File: config.mk
export PLATFORM = asap7
export DESIGN_NAME = rlbp_pixel_sequencer
export DESIGN_NICKNAME = d
export VERILOG_FILES = /design/src/rtl/rlbp_pixel_sequencer_pkg.sv /design/src/rtl/rlbp_pixel_sequencer_timer.sv /design/src/rtl/rlbp_pixel_sequencer.sv
export SDC_FILE = /design/constraint.sdc
export NUM_CORES = 1
export LEC_CHECK = 0
export BUFFER_PORTS_ARGS = -buffer_cell BUFx4_ASAP7_75t_R
export CAP_MARGIN = 10
export CORE_MARGIN = 1
export CORE_UTILIZATION = 40
export CORNER = BC
export DETAILED_ROUTE_END_ITERATION = 10
export HOLD_SLACK_MARGIN = 5.0
export PLACE_DENSITY_LB_ADDON = 0.3
export SYNTH_ARGS = -nofsm -noshare
export SYNTH_HDL_FRONTEND = slang
export SYNTH_SLANG_ARGS = --single-unit
File: constraint.sdc
# times in ps, capacitances in fF
create_clock -name wb_clk_i -period 440 [get_ports wb_clk_i]
set_clock_uncertainty 15 [all_clocks]
set_input_delay 88 -clock wb_clk_i [delete_from_list [all_inputs] [get_ports wb_clk_i]]
set_output_delay 88 -clock wb_clk_i [all_outputs]
set_load 5 [all_outputs]
File: src/rtl/rlbp_pixel_sequencer_pkg.sv
// Shared types and defaults for the rlbp readout sequencer.
package rlbp_seq_pkg;

    localparam int NUM_PD_DEF      = 12;
    localparam int SYNC_STAGES_DEF = 2;
    localparam int IDX_W           = $clog2(NUM_PD_DEF);

    typedef enum logic [2:0] {
        IDLE,
        RST,
        INTEG,
        SH,
        SEL,
        CMP,
        LATCH,
        DONE
    } state_t;

endpackage

File: src/rtl/rlbp_pixel_sequencer_timer.sv
// Loadable down-counter shared by every phase; a programmed length of 0 behaves as 1.
module rlbp_phase_timer #(
    parameter int TW = 16
) (
    input  logic          clk,
    input  logic          rst_n,
    input  logic          load,
    input  logic [TW-1:0] len,
    output logic          done
);

    logic [TW-1:0] cnt;

    // NOTE: sequential state uses non-blocking assignments so every flop samples pre-edge values.
    always_ff @(posedge clk or negedge rst_n) begin
        if (!rst_n) begin
            cnt <= '0;
        end else if (load) begin
            cnt <= (len == '0) ? '0 : len - 1'b1;
        end else if (cnt != '0) begin
            cnt <= cnt - 1'b1;
        end
    end

    assign done = (cnt == '0);

endmodule

File: src/rtl/rlbp_pixel_sequencer.sv
// Frame sequencer: drives the analog phases, walks the photodiode pairs and packs the comparator decisions.
module rlbp_pixel_sequencer
    import rlbp_seq_pkg::*;
#(
    parameter int NUM_PD      = NUM_PD_DEF,
    parameter int SYNC_STAGES = SYNC_STAGES_DEF,
    parameter int TW          = 16,
    parameter int PW          = 8
) (
    input  logic              wb_clk_i,
    input  logic              wb_rst_ni,
    input  logic              start_i,
    input  logic              cont_i,
    input  logic              abort_i,
    input  logic [PW-1:0]     t_rst_i,
    input  logic [TW-1:0]     t_int_i,
    input  logic [PW-1:0]     t_sh_i,
    input  logic [PW-1:0]     t_sel_i,
    input  logic [PW-1:0]     t_cmp_i,
    input  logic              cmp_i,
    output logic              sh_rst_o,
    output logic              sw1_o,
    output logic              sw2_o,
    output logic              sh_o,
    output logic              sh_cmp_o,
    output logic [NUM_PD-1:0] pd_a_o,
    output logic [NUM_PD-1:0] pd_b_o,
    output logic [NUM_PD-1:0] code_o,
    output logic              code_valid_o,
    input  logic              code_ready_i,
    output logic              busy_o,
    output logic              frame_done_o
);

    typedef struct packed {
        logic              sh_rst;
        logic              sw1;
        logic              sw2;
        logic              sh;
        logic              sh_cmp;
        logic              busy;
        logic [NUM_PD-1:0] pd;
    } ctrl_t;

    // Control word for the state being entered; registering it keeps the analog phases glitch-free.
    function automatic ctrl_t ctrl_for(input state_t st, input logic [IDX_W-1:0] sel_idx);
        ctrl_t c;
        c      = '0;
        c.busy = (st != IDLE);
        case (st)
            RST:        c.sh_rst = 1'b1;
            INTEG:      c.sw1    = 1'b1;
            SH:         begin c.sh = 1'b1; c.sw2 = 1'b1; end
            SEL, LATCH: c.pd     = NUM_PD'(1) << sel_idx;
            CMP:        begin c.pd = NUM_PD'(1) << sel_idx; c.sh_cmp = 1'b1; end
            default:    ;
        endcase
        return c;
    endfunction

    state_t                 state;
    ctrl_t                  ctrl;
    logic [IDX_W-1:0]       idx;
    logic [NUM_PD-1:0]      shreg;
    logic [SYNC_STAGES-1:0] sync;
    logic                   cmp_s;
    logic                   tmr_load;
    logic [TW-1:0]          tmr_len;
    logic                   tmr_done;
    logic                   can_load;

    always_ff @(posedge wb_clk_i or negedge wb_rst_ni) begin
        if (!wb_rst_ni) sync <= '0;
        else            sync <= {sync[SYNC_STAGES-2:0], cmp_i};
    end
    assign cmp_s = sync[SYNC_STAGES-1];

    // The timer is reloaded with the next phase's length on the edge that leaves the current phase.
    // NOTE: every combinational output gets a default first so no latch is inferred.
    always_comb begin
        tmr_load = tmr_done;
        tmr_len  = '0;
        case (state)
            IDLE:    begin tmr_load = 1'b1; tmr_len = TW'(t_rst_i); end
            RST:     tmr_len = t_int_i;
            INTEG:   tmr_len = TW'(t_sh_i);
            SH:      tmr_len = TW'(t_sel_i);
            SEL:     tmr_len = TW'(t_cmp_i);
            CMP:     tmr_len = TW'(SYNC_STAGES + 1);
            LATCH:   tmr_len = TW'(t_sel_i);
            DONE:    begin tmr_load = 1'b1; tmr_len = TW'(t_rst_i); end
            default: ;
        endcase
    end

    rlbp_phase_timer #(.TW(TW)) u_timer (
        .clk   (wb_clk_i),
        .rst_n (wb_rst_ni),
        .load  (tmr_load),
        .len   (tmr_len),
        .done  (tmr_done)
    );

    assign can_load = !code_valid_o || code_ready_i;

    always_ff @(posedge wb_clk_i or negedge wb_rst_ni) begin
        if (!wb_rst_ni) begin
            state        <= IDLE;
            ctrl         <= '0;
            idx          <= '0;
            shreg        <= '0;
            code_o       <= '0;
            code_valid_o <= 1'b0;
            frame_done_o <= 1'b0;
        end else begin
            frame_done_o <= 1'b0;
            if (code_valid_o && code_ready_i) code_valid_o <= 1'b0;

            if (abort_i) begin
                state <= IDLE;
                ctrl  <= '0;
                idx   <= '0;
                shreg <= '0;
            end else begin
                case (state)
                    IDLE: if (start_i) begin
                        state <= RST;
                        idx   <= '0;
                        shreg <= '0;
                        ctrl  <= ctrl_for(RST, '0);
                    end
                    RST: if (tmr_done) begin
                        state <= INTEG;
                        ctrl  <= ctrl_for(INTEG, idx);
                    end
                    INTEG: if (tmr_done) begin
                        state <= SH;
                        ctrl  <= ctrl_for(SH, idx);
                    end
                    SH: if (tmr_done) begin
                        state <= SEL;
                        ctrl  <= ctrl_for(SEL, idx);
                    end
                    SEL: if (tmr_done) begin
                        state <= CMP;
                        ctrl  <= ctrl_for(CMP, idx);
                    end
                    CMP: if (tmr_done) begin
                        state <= LATCH;
                        ctrl  <= ctrl_for(LATCH, idx);
                    end
                    LATCH: if (tmr_done) begin
                        shreg[idx] <= cmp_s;
                        if (idx == IDX_W'(NUM_PD - 1)) begin
                            state <= DONE;
                            ctrl  <= ctrl_for(DONE, idx);
                        end else begin
                            idx   <= idx + 1'b1;
                            state <= SEL;
                            ctrl  <= ctrl_for(SEL, idx + 1'b1);
                        end
                    end
                    DONE: if (can_load) begin
                        code_o       <= shreg;
                        code_valid_o <= 1'b1;
                        frame_done_o <= 1'b1;
                        idx          <= '0;
                        if (cont_i) begin
                            state <= RST;
                            shreg <= '0;
                            ctrl  <= ctrl_for(RST, '0);
                        end else begin
                            state <= IDLE;
                            ctrl  <= '0;
                        end
                    end
                    default: begin
                        state <= IDLE;
                        ctrl  <= '0;
                    end
                endcase
            end
        end
    end

    assign sh_rst_o = ctrl.sh_rst;
    assign sw1_o    = ctrl.sw1;
    assign sw2_o    = ctrl.sw2;
    assign sh_o     = ctrl.sh;
    assign sh_cmp_o = ctrl.sh_cmp;
    assign busy_o   = ctrl.busy;
    assign pd_a_o   = ctrl.pd;
    assign pd_b_o   = ctrl.pd;

endmodule

==> summary.md, run 1 <==
| Metric | Value |
|---|---|
| Status | complete, no violations |
| Port Buffer Count | 98 |
| Worst Path Required | 458 ps |
| Clock Latency Late Sink | 48 ps |
| TritonRoute pass-1 iters | 4 |
| DR vias | 5,187 |
| Synthesized instance count | 478 |
| Hold_ws | 17.4 ps |
| Hold depth | 1 |
| Setup TNS | 0 ps |
| HPWL Detailed | 1060 um |
| Final cell count without fillers | 712 |
| Final setup viols | 0 |
| CTS clock-pin slew for the worst setup and hold paths | 18 ps |
| Vias per Instance | 7.29 |
| Worst R2R Start | state[0]$_DFFE_PN0P_ |
| Share of post-route cells with drive strength above 1 | 36.8% |
| Hold Fails Final Rpt | 0 |
| Width of the chip | 14.7 um |
| Worst-Margin Slew | 181 ps |
| Synth unique cells | 32 |
| Max-cap viol count | 0 |
| Max frequency | 2.73 GHz |
| Flop2flop setup slack | 73 ps |
| CTS Hold Bufs | 0 |
| RSZ-0062 raised after global routing | no |
| Die ar. | 217 um2 |
| Diode count | 0 |
| Largest net degree at the start of global routing | 69 |
| Reg2reg path depth | 8 |
| Inst Count DP | 696 |
| Worst hold path class | reg -> reg |
| Num CTS Buffers | 9 |
| Fin crit share | 83.4% |
| Syn Std Cell Area | 64.9 um2 |
| Crit path largest cell delay | 75 ps |
| Maximum vdd drop | 3.15 mV |
| Crit. End Element | flip-flop |
| Postcts setup bufs | 0 |
| # DRC | 0 |
| Initial Utilization | 41.2% |
| Setup crit start kind | flip-flop |
| Die Y | 14.7 um |
| Critical path class | reg -> reg |
| Wirelength, routed | 1420 um |
| Clock root cell | BUFx4 |
| Minimum clock period | 367 ps |
| Final worst setup slack | 73.1 ps |
| Gpl congestion | 0.562 |
| Iter 0 DRT Violations | 134 |
| DR WL M4 | 131 um |
| Pwr per Cell Area | 15,400 nW/um2 |
| Slew Viols, Final | 0 |
| HP Start | sync[0]$_DFF_PN0_ |
| Area Growth Syn to Fin | 22.4% |
| GRT overflow | 0 |
| Total GRT Usage | 8.08% |
| H-tree depth | 3 |
| Longest Clk Path Bufs | 2 |
| Post-DRT Antenna Nets | 0 |
| First-pass GRT wire length | 2230 um |
| R2R Path End | u_timer.cnt[9]$_DFF_PN0_ |
| Pre-CTS setup slack | 81.8 ps |
| Register area share after synthesis | 39.7% |
| Maximum fanout along the worst path | 14 |
| Worst path most repeated cell | OR4x1 |
| Critical Path Slowest Stage Cell | DFFASRHQNx1 |
| Slew HR | 43.5% |
| Data arrival time of the critical path | 385 ps |
| Resized Gates After CTS | 0 |
| Design area | 79.4 um2 |
| CP cell instances | INVx1, OA211x2, AO221x1, OR4x1, OR5x1, OR4x1, XNOR2x2, AO22x1 |
| Hold path endpoint | sync[1]$_DFF_PN0_ |
| Number of top-level pins | 99 |
| Core footprint | 158 um2 |
| Synthesized flop and latch total | 68 |
| M2 WL | 545 um |
| Yosys warning count | 1 |
| Routed len/inst | 2.00 um |
| Clock Sinks | 68 |
| M3 wire length | 678 um |
| P_leak | 0.0409 uW |
| Syn_area_per_cell | 0.136 um2 |
| CTS tree | built |
| Vias in the first global route | 4,515 |
| Fillcell total | 832 |
| Nets | 670 |
| Placed instance area | 77.6 um2 |
| Number of placement rows | 46 |
-- worst max-delay path: cells and delay by family (launching register included) --
kind	cells	cell delay [ps]
DFF	1	75
buffers and inverters	1	29
AOI/OAI and AO/OA	3	81
xor gates and xnor gates	1	23
and+or+nand+nor	3	125
-- worst max-delay path by stage --
stage                              start  cells after the start  slack, ps                       end
floorplan                     t_sel_i[1]                      9        114  u_timer.cnt[9]$_DFF_PN0_
global route        state[0]$_DFFE_PN0P_                      7         63      sh_cmp_o$_DFFE_PN0P_
detailed placement  state[0]$_DFFE_PN0P_                      8         82  u_timer.cnt[9]$_DFF_PN0_
finish              state[0]$_DFFE_PN0P_                      8         73  u_timer.cnt[9]$_DFF_PN0_
global placement    state[0]$_DFFE_PN0P_                      8         84  u_timer.cnt[9]$_DFF_PN0_
CTS                 state[0]$_DFFE_PN0P_                      8         77  u_timer.cnt[9]$_DFF_PN0_
-- cell usage in the layout (no fill, tap or decap), types with 17 or more instances in the layout --
cell,count
OA21x2,38
OA211x2,17
AND2x2,29
INVx1,58
BUFx4,107
AND3x1,22
AO32x1,17
AO21x1,28
NAND2x1,20
OR3x1,19
DFFASRHQNx1,68
AO221x1,18
TIEHIx1,68
-- routing by layer --
metal / global-route usage, % / vias up / part of all wire (%)
M1: - / 1907 / -
M2: 19.4 / 2833 / 38
M3: 15.2 / 364 / 48
M4: 2.28 / 83 / 9.2
M5: 2.86 / 0 / 4.6
M6: 0 / 0 / 0
M7: 0 / - / 0
-- registers in the layout (all words and copies together) (netlist names) --
name and flops:
frame_done_o 1, sw2_o 1, sh_cmp_o 1, code_o 12, pd_a_o 12, sync 2, code_valid_o 1, sw1_o 1
idx 4, state 3, shreg 12, busy_o 1, u_timer.cnt 16, sh_rst_o 1
-- logic make-up after synthesis --
| logic type | synth area share (%) |
|---|---|
| other | 0.0674 |
| AND/OR/NAND/NOR | 19.5 |
| flip-flops | 39.7 |
| AO/OA/AOI/OAI | 27.9 |
| XOR/XNOR | 3.71 |
| buffers and inverters | 9.10 |
-- metrics by stage --
step | utilization [%] | power [uW]
final | 50.4 | 1220
after global routing | 50.4 | 1260
after CTS | 50.4 | 1220
after detailed placement | 49.2 | 1040
after global placement | 49.2 | 1040
after floorplan | - | 920
-- power breakdown --
group | switching (uW) | internal (uW)
clock network | 89.6 | 90.4
logic | 378 | 361
registers | 48.1 | 252
total | 516 | 704
-- area by class of cell --
class / count / area, um2 / area share (%)
repair buffers: 102 / 10.4 / 13.0
tie cells: 68 / 2.97 / 3.75
multi-input cells: 307 / 33.2 / 41.7
flip-flops and latches: 68 / 25.8 / 32.5
clock buffers: 12 / 1.50 / 1.89
well taps: 92 / 2.68 / 3.38
clock inverters: 4 / 0.365 / 0.459
inverters: 59 / 2.61 / 3.29
-- cell usage after synthesis (all sizes together) --
cell type | count | area (um2)
DFFASRHQN | 68 | 25.8
INV | 59 | 2.61
BUF | 43 | 3.30
OA21 | 38 | 3.88
AND2 | 29 | 2.54
AO21 | 28 | 2.45
AND3 | 22 | 1.92
NAND2 | 20 | 1.75
OR3 | 19 | 1.66
AO221 | 18 | 2.62
AO32 | 17 | 1.98
OA211 | 17 | 1.98
XNOR2 | 14 | 2.25
AND4 | 13 | 1.33
NOR2 | 13 | 1.14
OAI22 | 12 | 1.75
AO22 | 9 | 1.18
AOI21 | 8 | 0.933
OAI21 | 7 | 0.816
OR4 | 7 | 0.714
OR2 | 6 | 0.525
AND5 | 3 | 0.700
OR5 | 3 | 0.350
AO31 | 1 | 0.233
AOI22 | 1 | 0.146
OA22 | 1 | 0.146
TIEHI | 1 | 0.0437
XOR2 | 1 | 0.160
No activity file was read; power rests on OpenSTA's default activity.
==> run 2, diff against run 1 <==
==> constraint.sdc (replaced) <==
# times in ps, capacitances in fF
create_clock -name wb_clk_i -period 353 [get_ports wb_clk_i]
set_clock_uncertainty 15 [all_clocks]
set_input_delay 70.6 -clock wb_clk_i [delete_from_list [all_inputs] [get_ports wb_clk_i]]
set_output_delay 70.6 -clock wb_clk_i [all_outputs]
set_load 5 [all_outputs]
==> run 2 against run 1 <==
Highest routed layer unchanged. Cell count rose by 2.1%. Hold slack got worse by 6.3 ps. Combinational power rose by 30%. Design area rose by 1.5%.
==> summary.md, run 2 (synthesis gave the netlist of run 1 again) <==
| Metric | Value |
|---|---|
| Final cell count without fillers | 727 |
| Setup TNS | 0 ps |
| Vias in the first global route | 4,763 |
| Num CTS Buffers | 9 |
| Clock Sinks | 68 |
| Resized Gates After CTS | 0 |
| TritonRoute pass-1 iters | 4 |
| Most frequent cells in the layout | BUFx4, DFFASRHQNx1, TIEHIx1, INVx1, OA21x2 |
| Setup crit start kind | flip-flop |
| Die ar. | 217 um2 |
| HPWL Detailed | 1110 um |
| Vias per Instance | 7.11 |
| H-tree depth | 3 |
| Slew HR | 52.3% |
| First-pass GRT wire length | 2310 um |
| Fin crit share | 94.6% |
| Port Buffer Count | 98 |
| CTS tree | built |
| # DRC | 0 |
| Final core utilization | 51.1% |
| Critical path class | reg -> reg |
| Core footprint | 158 um2 |
| CP cell instances | BUFx6f, BUFx3, AND2x2, AO21x1, AO32x1, OR3x1, OR5x1, NOR2x1, XNOR2x2, AO22x1 |
| Nets | 685 |
| Pwr per Cell Area | 19,000 nW/um2 |
| DR vias | 5,166 |
| Max-cap viol count | 0 |
| GRT overflow | 0 |
| CTS clock-pin slew for the worst setup and hold paths | 17 ps |
| Max reg flops | 16 |
| Worst hold path class | in -> reg |
| Max frequency | 2.99 GHz |
| Inst Count DP | 708 |
| Final setup viols | 0 |
| Longest Clk Path Bufs | 2 |
| Clock Latency Late Sink | 47 ps |
| CTS Hold Bufs | 0 |
| RSZ-0062 raised after global routing | no |
| Largest net degree at the start of global routing | 69 |
| Gpl congestion | 0.534 |
| Most common cell after layout, fill and taps aside | BUFx4 |
| Hold_ws | 11.1 ps |
| Wirelength, routed | 1450 um |
| Area Growth Syn to Fin | 24.2% |
| Data arrival time of the critical path | 351 ps |
| Reg with most FFs | u_timer.cnt |
| Clock root cell | BUFx4 |
| Worst Path Required | 370 ps |
| Number of top-level pins | 99 |
| Crit. End Element | flip-flop |
| Hold Fails Final Rpt | 0 |
| P_leak | 0.0426 uW |
| Status | complete, no violations |
| Worst-Margin Slew | 153 ps |
| Critical Path Slowest Stage Cell | DFFASRHQNx1 |
| Iter 0 DRT Violations | 124 |
| Routed len/inst | 2.00 um |
| Maximum fanout along the worst path | 14 |
| Crit path largest cell delay | 61 ps |
| Maximum vdd drop | 4.21 mV |
| Slew Viols, Final | 0 |
| Initial Utilization | 41.2% |
| Post-DRT Antenna Nets | 0 |
| Minimum clock period | 334 ps |
| Die Y | 14.7 um |
| Share of post-route cells with drive strength above 1 | 38.3% |
| Width of the chip | 14.7 um |
| Diode count | 0 |
| Total GRT Usage | 8.39% |
| Number of placement rows | 46 |
run 2: cell types whose count changed in the layout (fill, tap and decap cells not counted), sizes merged:
cell | previous run | this run
BUF | 114 | 128
INV | 63 | 64
run 2: through the flow:
step / total power [uW] / worst slack [ps] / cell area (um2)
after floorplan: 1150 / 38.6 / 67.8
after global placement: 1320 / 16.3 / 78.6
after detailed placement: 1330 / 11.8 / 78.6
after CTS: 1530 / 8.38 / 80.3
after global routing: 1580 / 12.7 / 80.6
final: 1530 / 19.1 / 80.6
run 2: routing by layer:
layer,vias to the layer above,part of all wire [%],GRT usage (%),routed length (um)
M7,-,0,0,0
M6,0,0,0,0
M5,0,4.2,3.01,61
M4,83,8.5,1.87,124
M3,367,49,16.8,711
M2,2779,38,19.3,556
M1,1937,-,-,-
run 2: layout make-up:
class / count / area [um2]
tie: 68 / 2.97
tap: 92 / 2.68
timing repair buffer: 117 / 11.7
multi-input combinational: 307 / 33.2
clock buffer: 11 / 1.27
inverter: 59 / 2.61
fill: 850 / 77.0
sequential: 68 / 25.8
clock inverter: 5 / 0.423
run 2: repair_timing:
action | 4_1_cts | 5_1_grt
setup buffers | 0 | 3
hold endpoints to repair | 0 | 0
endpoints found under the setup margin | 0 | 4
run 2: final timing paths:
| check | startpoint | end | slack [ps] | cells past startpoint |
|---|---|---|---|---|
| worst max-delay path | state[2]$_DFFE_PN0P_ | u_timer.cnt[12]$_DFF_PN0_ | 19 | 10 |
| worst min-delay path | cmp_i | sync[0]$_DFF_PN0_ | 11 | 1 |
| worst max register to register | state[2]$_DFFE_PN0P_ | u_timer.cnt[12]$_DFF_PN0_ | 19 | 10 |
| worst min register to register | sync[0]$_DFF_PN0_ | sync[1]$_DFF_PN0_ | 17 | 1 |
| max in group asynchronous | wb_rst_ni | u_timer.cnt[6]$_DFF_PN0_ | 257 | 1 |
| min in group asynchronous | wb_rst_ni | u_timer.cnt[10]$_DFF_PN0_ | 22 | 1 |
run 2: where the power goes:
part	switching, uW	internal [uW]	total (uW)
clock	112	94.7	207
sequential	51.7	314	366
combinational	485	473	958
run 2: critical path: cells and delay by family (launching register included):
kind,cells,cell delay [ps]
AO/OA/AOI/OAI,3,53
buffers and inverters,2,43
XOR/XNOR,1,25
AND/OR/NAND/NOR,4,118
flip-flops,1,61
==> run 3, diff against run 2 <==
--- a/config.mk
+++ b/config.mk
@@ -13,6 +13,7 @@
 export DETAILED_ROUTE_END_ITERATION = 10
 export HOLD_SLACK_MARGIN = 5.0
 export PLACE_DENSITY_LB_ADDON = 0.3
+export SETUP_SLACK_MARGIN = 50.0
 export SYNTH_ARGS = -nofsm -noshare
 export SYNTH_HDL_FRONTEND = slang
 export SYNTH_SLANG_ARGS = --single-unit
==> run 3 against run 2 <==
Register-to-register slack gained 27 ps. Total power grew 9.2%. First-iteration DRC count grew 7.3%. Non-clock buffer count grew 34. Largest cell class unchanged. Routed wire length grew 5.9%. Combinational power grew 16%. Critical path depth shrank 1. Cell count grew 4.7%. Die area is the same. Sequential power shrank 4%. Largest power group unchanged. Design area grew 4.9%.
==> summary.md, run 3 (synthesis gave the netlist of run 1 again) <==
| Metric | Value |
|---|---|
| Status | complete, no violations |
| H-tree depth | 3 |
| Maximum vdd drop | 5.49 mV |
| Pwr per Cell Area | 19,800 nW/um2 |
| Longest Clk Path Bufs | 2 |
| Most frequent cells in the layout | BUFx4, DFFASRHQNx1, TIEHIx1, INVx1, BUFx3 |
| Max-cap viol count | 0 |
| Initial Utilization | 41.2% |
| Number of placement rows | 46 |
| DR vias | 5,418 |
| Data arrival time of the critical path | 326 ps |
| Number of top-level pins | 99 |
| Max frequency | 3.25 GHz |
| Wirelength, routed | 1540 um |
| Fillcell total | 849 |
| Setup TNS | 0 ps |
| Gpl congestion | 0.550 |
| Area Growth Syn to Fin | 30.3% |
| Hold depth | 1 |
| Minimum clock period | 307 ps |
| Clock Sinks | 68 |
| Iter 0 DRT Violations | 133 |
| Die Y | 14.7 um |
| Worst Path Required | 372 ps |
| Width of the chip | 14.7 um |
| Max reg flops | 16 |
| Critical path class | reg -> reg |
| Final setup viols | 0 |
| Num CTS Buffers | 9 |
| R2R Path End | u_timer.cnt[9]$_DFF_PN0_ |
| Crit. End Element | flip-flop |
| Vias per Instance | 7.12 |
| HPWL Detailed | 1130 um |
| Slew HR | 47.8% |
| Slew Viols, Final | 0 |
| CTS tree | built |
| RSZ-0062 raised after global routing | yes |
| Largest net degree at the start of global routing | 69 |
| GRT overflow | 0 |
| # DRC | 0 |
| Hold Fails Final Rpt | 0 |
| HP Start | cmp_i |
| CTS clock-pin slew for the worst setup and hold paths | 19 ps |
| Post-DRT Antenna Nets | 0 |
| Port Buffer Count | 98 |
| Share of post-route cells with drive strength above 1 | 43.0% |
| Diode count | 0 |
| Worst R2R Start | state[0]$_DFFE_PN0P_ |
| Hold path endpoint | sync[0]$_DFF_PN0_ |
| Total GRT Usage | 8.66% |
| Reg with most FFs | u_timer.cnt |
| Setup crit start kind | flip-flop |
| Clock Latency Late Sink | 47 ps |
| Vias in the first global route | 4,912 |
| Fin crit share | 87.1% |
| TritonRoute pass-1 iters | 4 |
| P_leak | 0.0473 uW |
| Worst hold path class | in -> reg |
| Core footprint | 158 um2 |
| Most common cell after layout, fill and taps aside | BUFx4 |
| Die ar. | 217 um2 |
| Routed len/inst | 2.02 um |
| Clock root cell | BUFx4 |
| Nets | 719 |
| CTS Hold Bufs | 0 |
| Final core utilization | 53.6% |
| Worst-Margin Slew | 167 ps |
| Flop2flop setup slack | 46 ps |
| First-pass GRT wire length | 2410 um |
| Maximum fanout along the worst path | 6 |
| Reg2reg path depth | 9 |
-- run 3: cell count changes in the layout (fill, tap and decap cells not counted), moves of 3 or more --
cell,before,now
OR3x2,0,4
BUFx6f,1,7
OR3x1,19,15
BUFx3,18,43
INVx5,1,4
AND2x4,0,4
AND2x2,29,25
-- run 3: per-layer routing --
metal	share of wire [%]	global-route usage, %	wire length (um)
M2	37	19.4	575
M7	0	0	0
M6	0	0	0
M3	50	17.9	773
M5	4.5	3.28	69
M4	7.8	1.70	120
-- run 3: metrics by stage --
step                std cells  setup slack, ps  hold WS, ps  instance area [um2]  total power (uW)
finish                    761             45.7         11.1                 84.5              1670
global route              761             38.6         7.06                 84.5              1720
CTS                       747             45.3         9.58                 83.1              1620
detailed placement        707             26.8         17.2                 78.6              1330
global placement          707             28.9         16.9                 78.6              1320
floorplan                 545             43.8         15.8                 68.0              1150
-- run 3: critical path: stages, from the launching register on --
cell         delay (ps)
DFFASRHQNx1          45
BUFx3                16
INVx1                14
OA211x2              31
AO221x1              28
OR4x2                34
OR5x1                39
OR4x1                31
XNOR2x2              23
AO22x1               16
-- run 3: cell type report --
cell class / instances / area, um2 / area share [%]
clock buffer: 10 / 1.15 / 1.36
tap: 92 / 2.68 / 3.17
tie: 68 / 2.97 / 3.52
timing repair buffer: 151 / 15.1 / 17.8
inverter: 59 / 2.65 / 3.14
clock inverter: 6 / 0.554 / 0.655
sequential: 68 / 25.8 / 30.5
multi-input combinational: 307 / 33.7 / 39.8
-- run 3: worst max path at each step --
stage / slack, ps / cells past startpoint / endpoint / from
2_1_floorplan: 44 / 9 / u_timer.cnt[9]$_DFF_PN0_ / t_sel_i[1]
3_3_place_gp: 29 / 9 / u_timer.cnt[9]$_DFF_PN0_ / t_sel_i[1]
3_5_place_dp: 27 / 9 / u_timer.cnt[9]$_DFF_PN0_ / t_sel_i[1]
4_1_cts: 45 / 9 / u_timer.cnt[9]$_DFF_PN0_ / state[0]$_DFFE_PN0P_
5_1_grt: 39 / 10 / u_timer.cnt[9]$_DFF_PN0_ / state[2]$_DFFE_PN0P_
6_report: 46 / 9 / u_timer.cnt[9]$_DFF_PN0_ / state[0]$_DFFE_PN0P_
-- run 3: timing repair --
item                                    4_1_cts  5_1_grt
gates cloned                                  1        0
resized for setup                            14        8
endpoints found under the setup margin       28       27
pin swaps                                    14       14
hold endpoints to repair                      0        0
setup buffers                                23       14
-- run 3: power breakdown --
part           switching (uW)  internal [uW]
clock                     118           91.7
sequential               39.8            314
combinational             534            576
total                     691            981
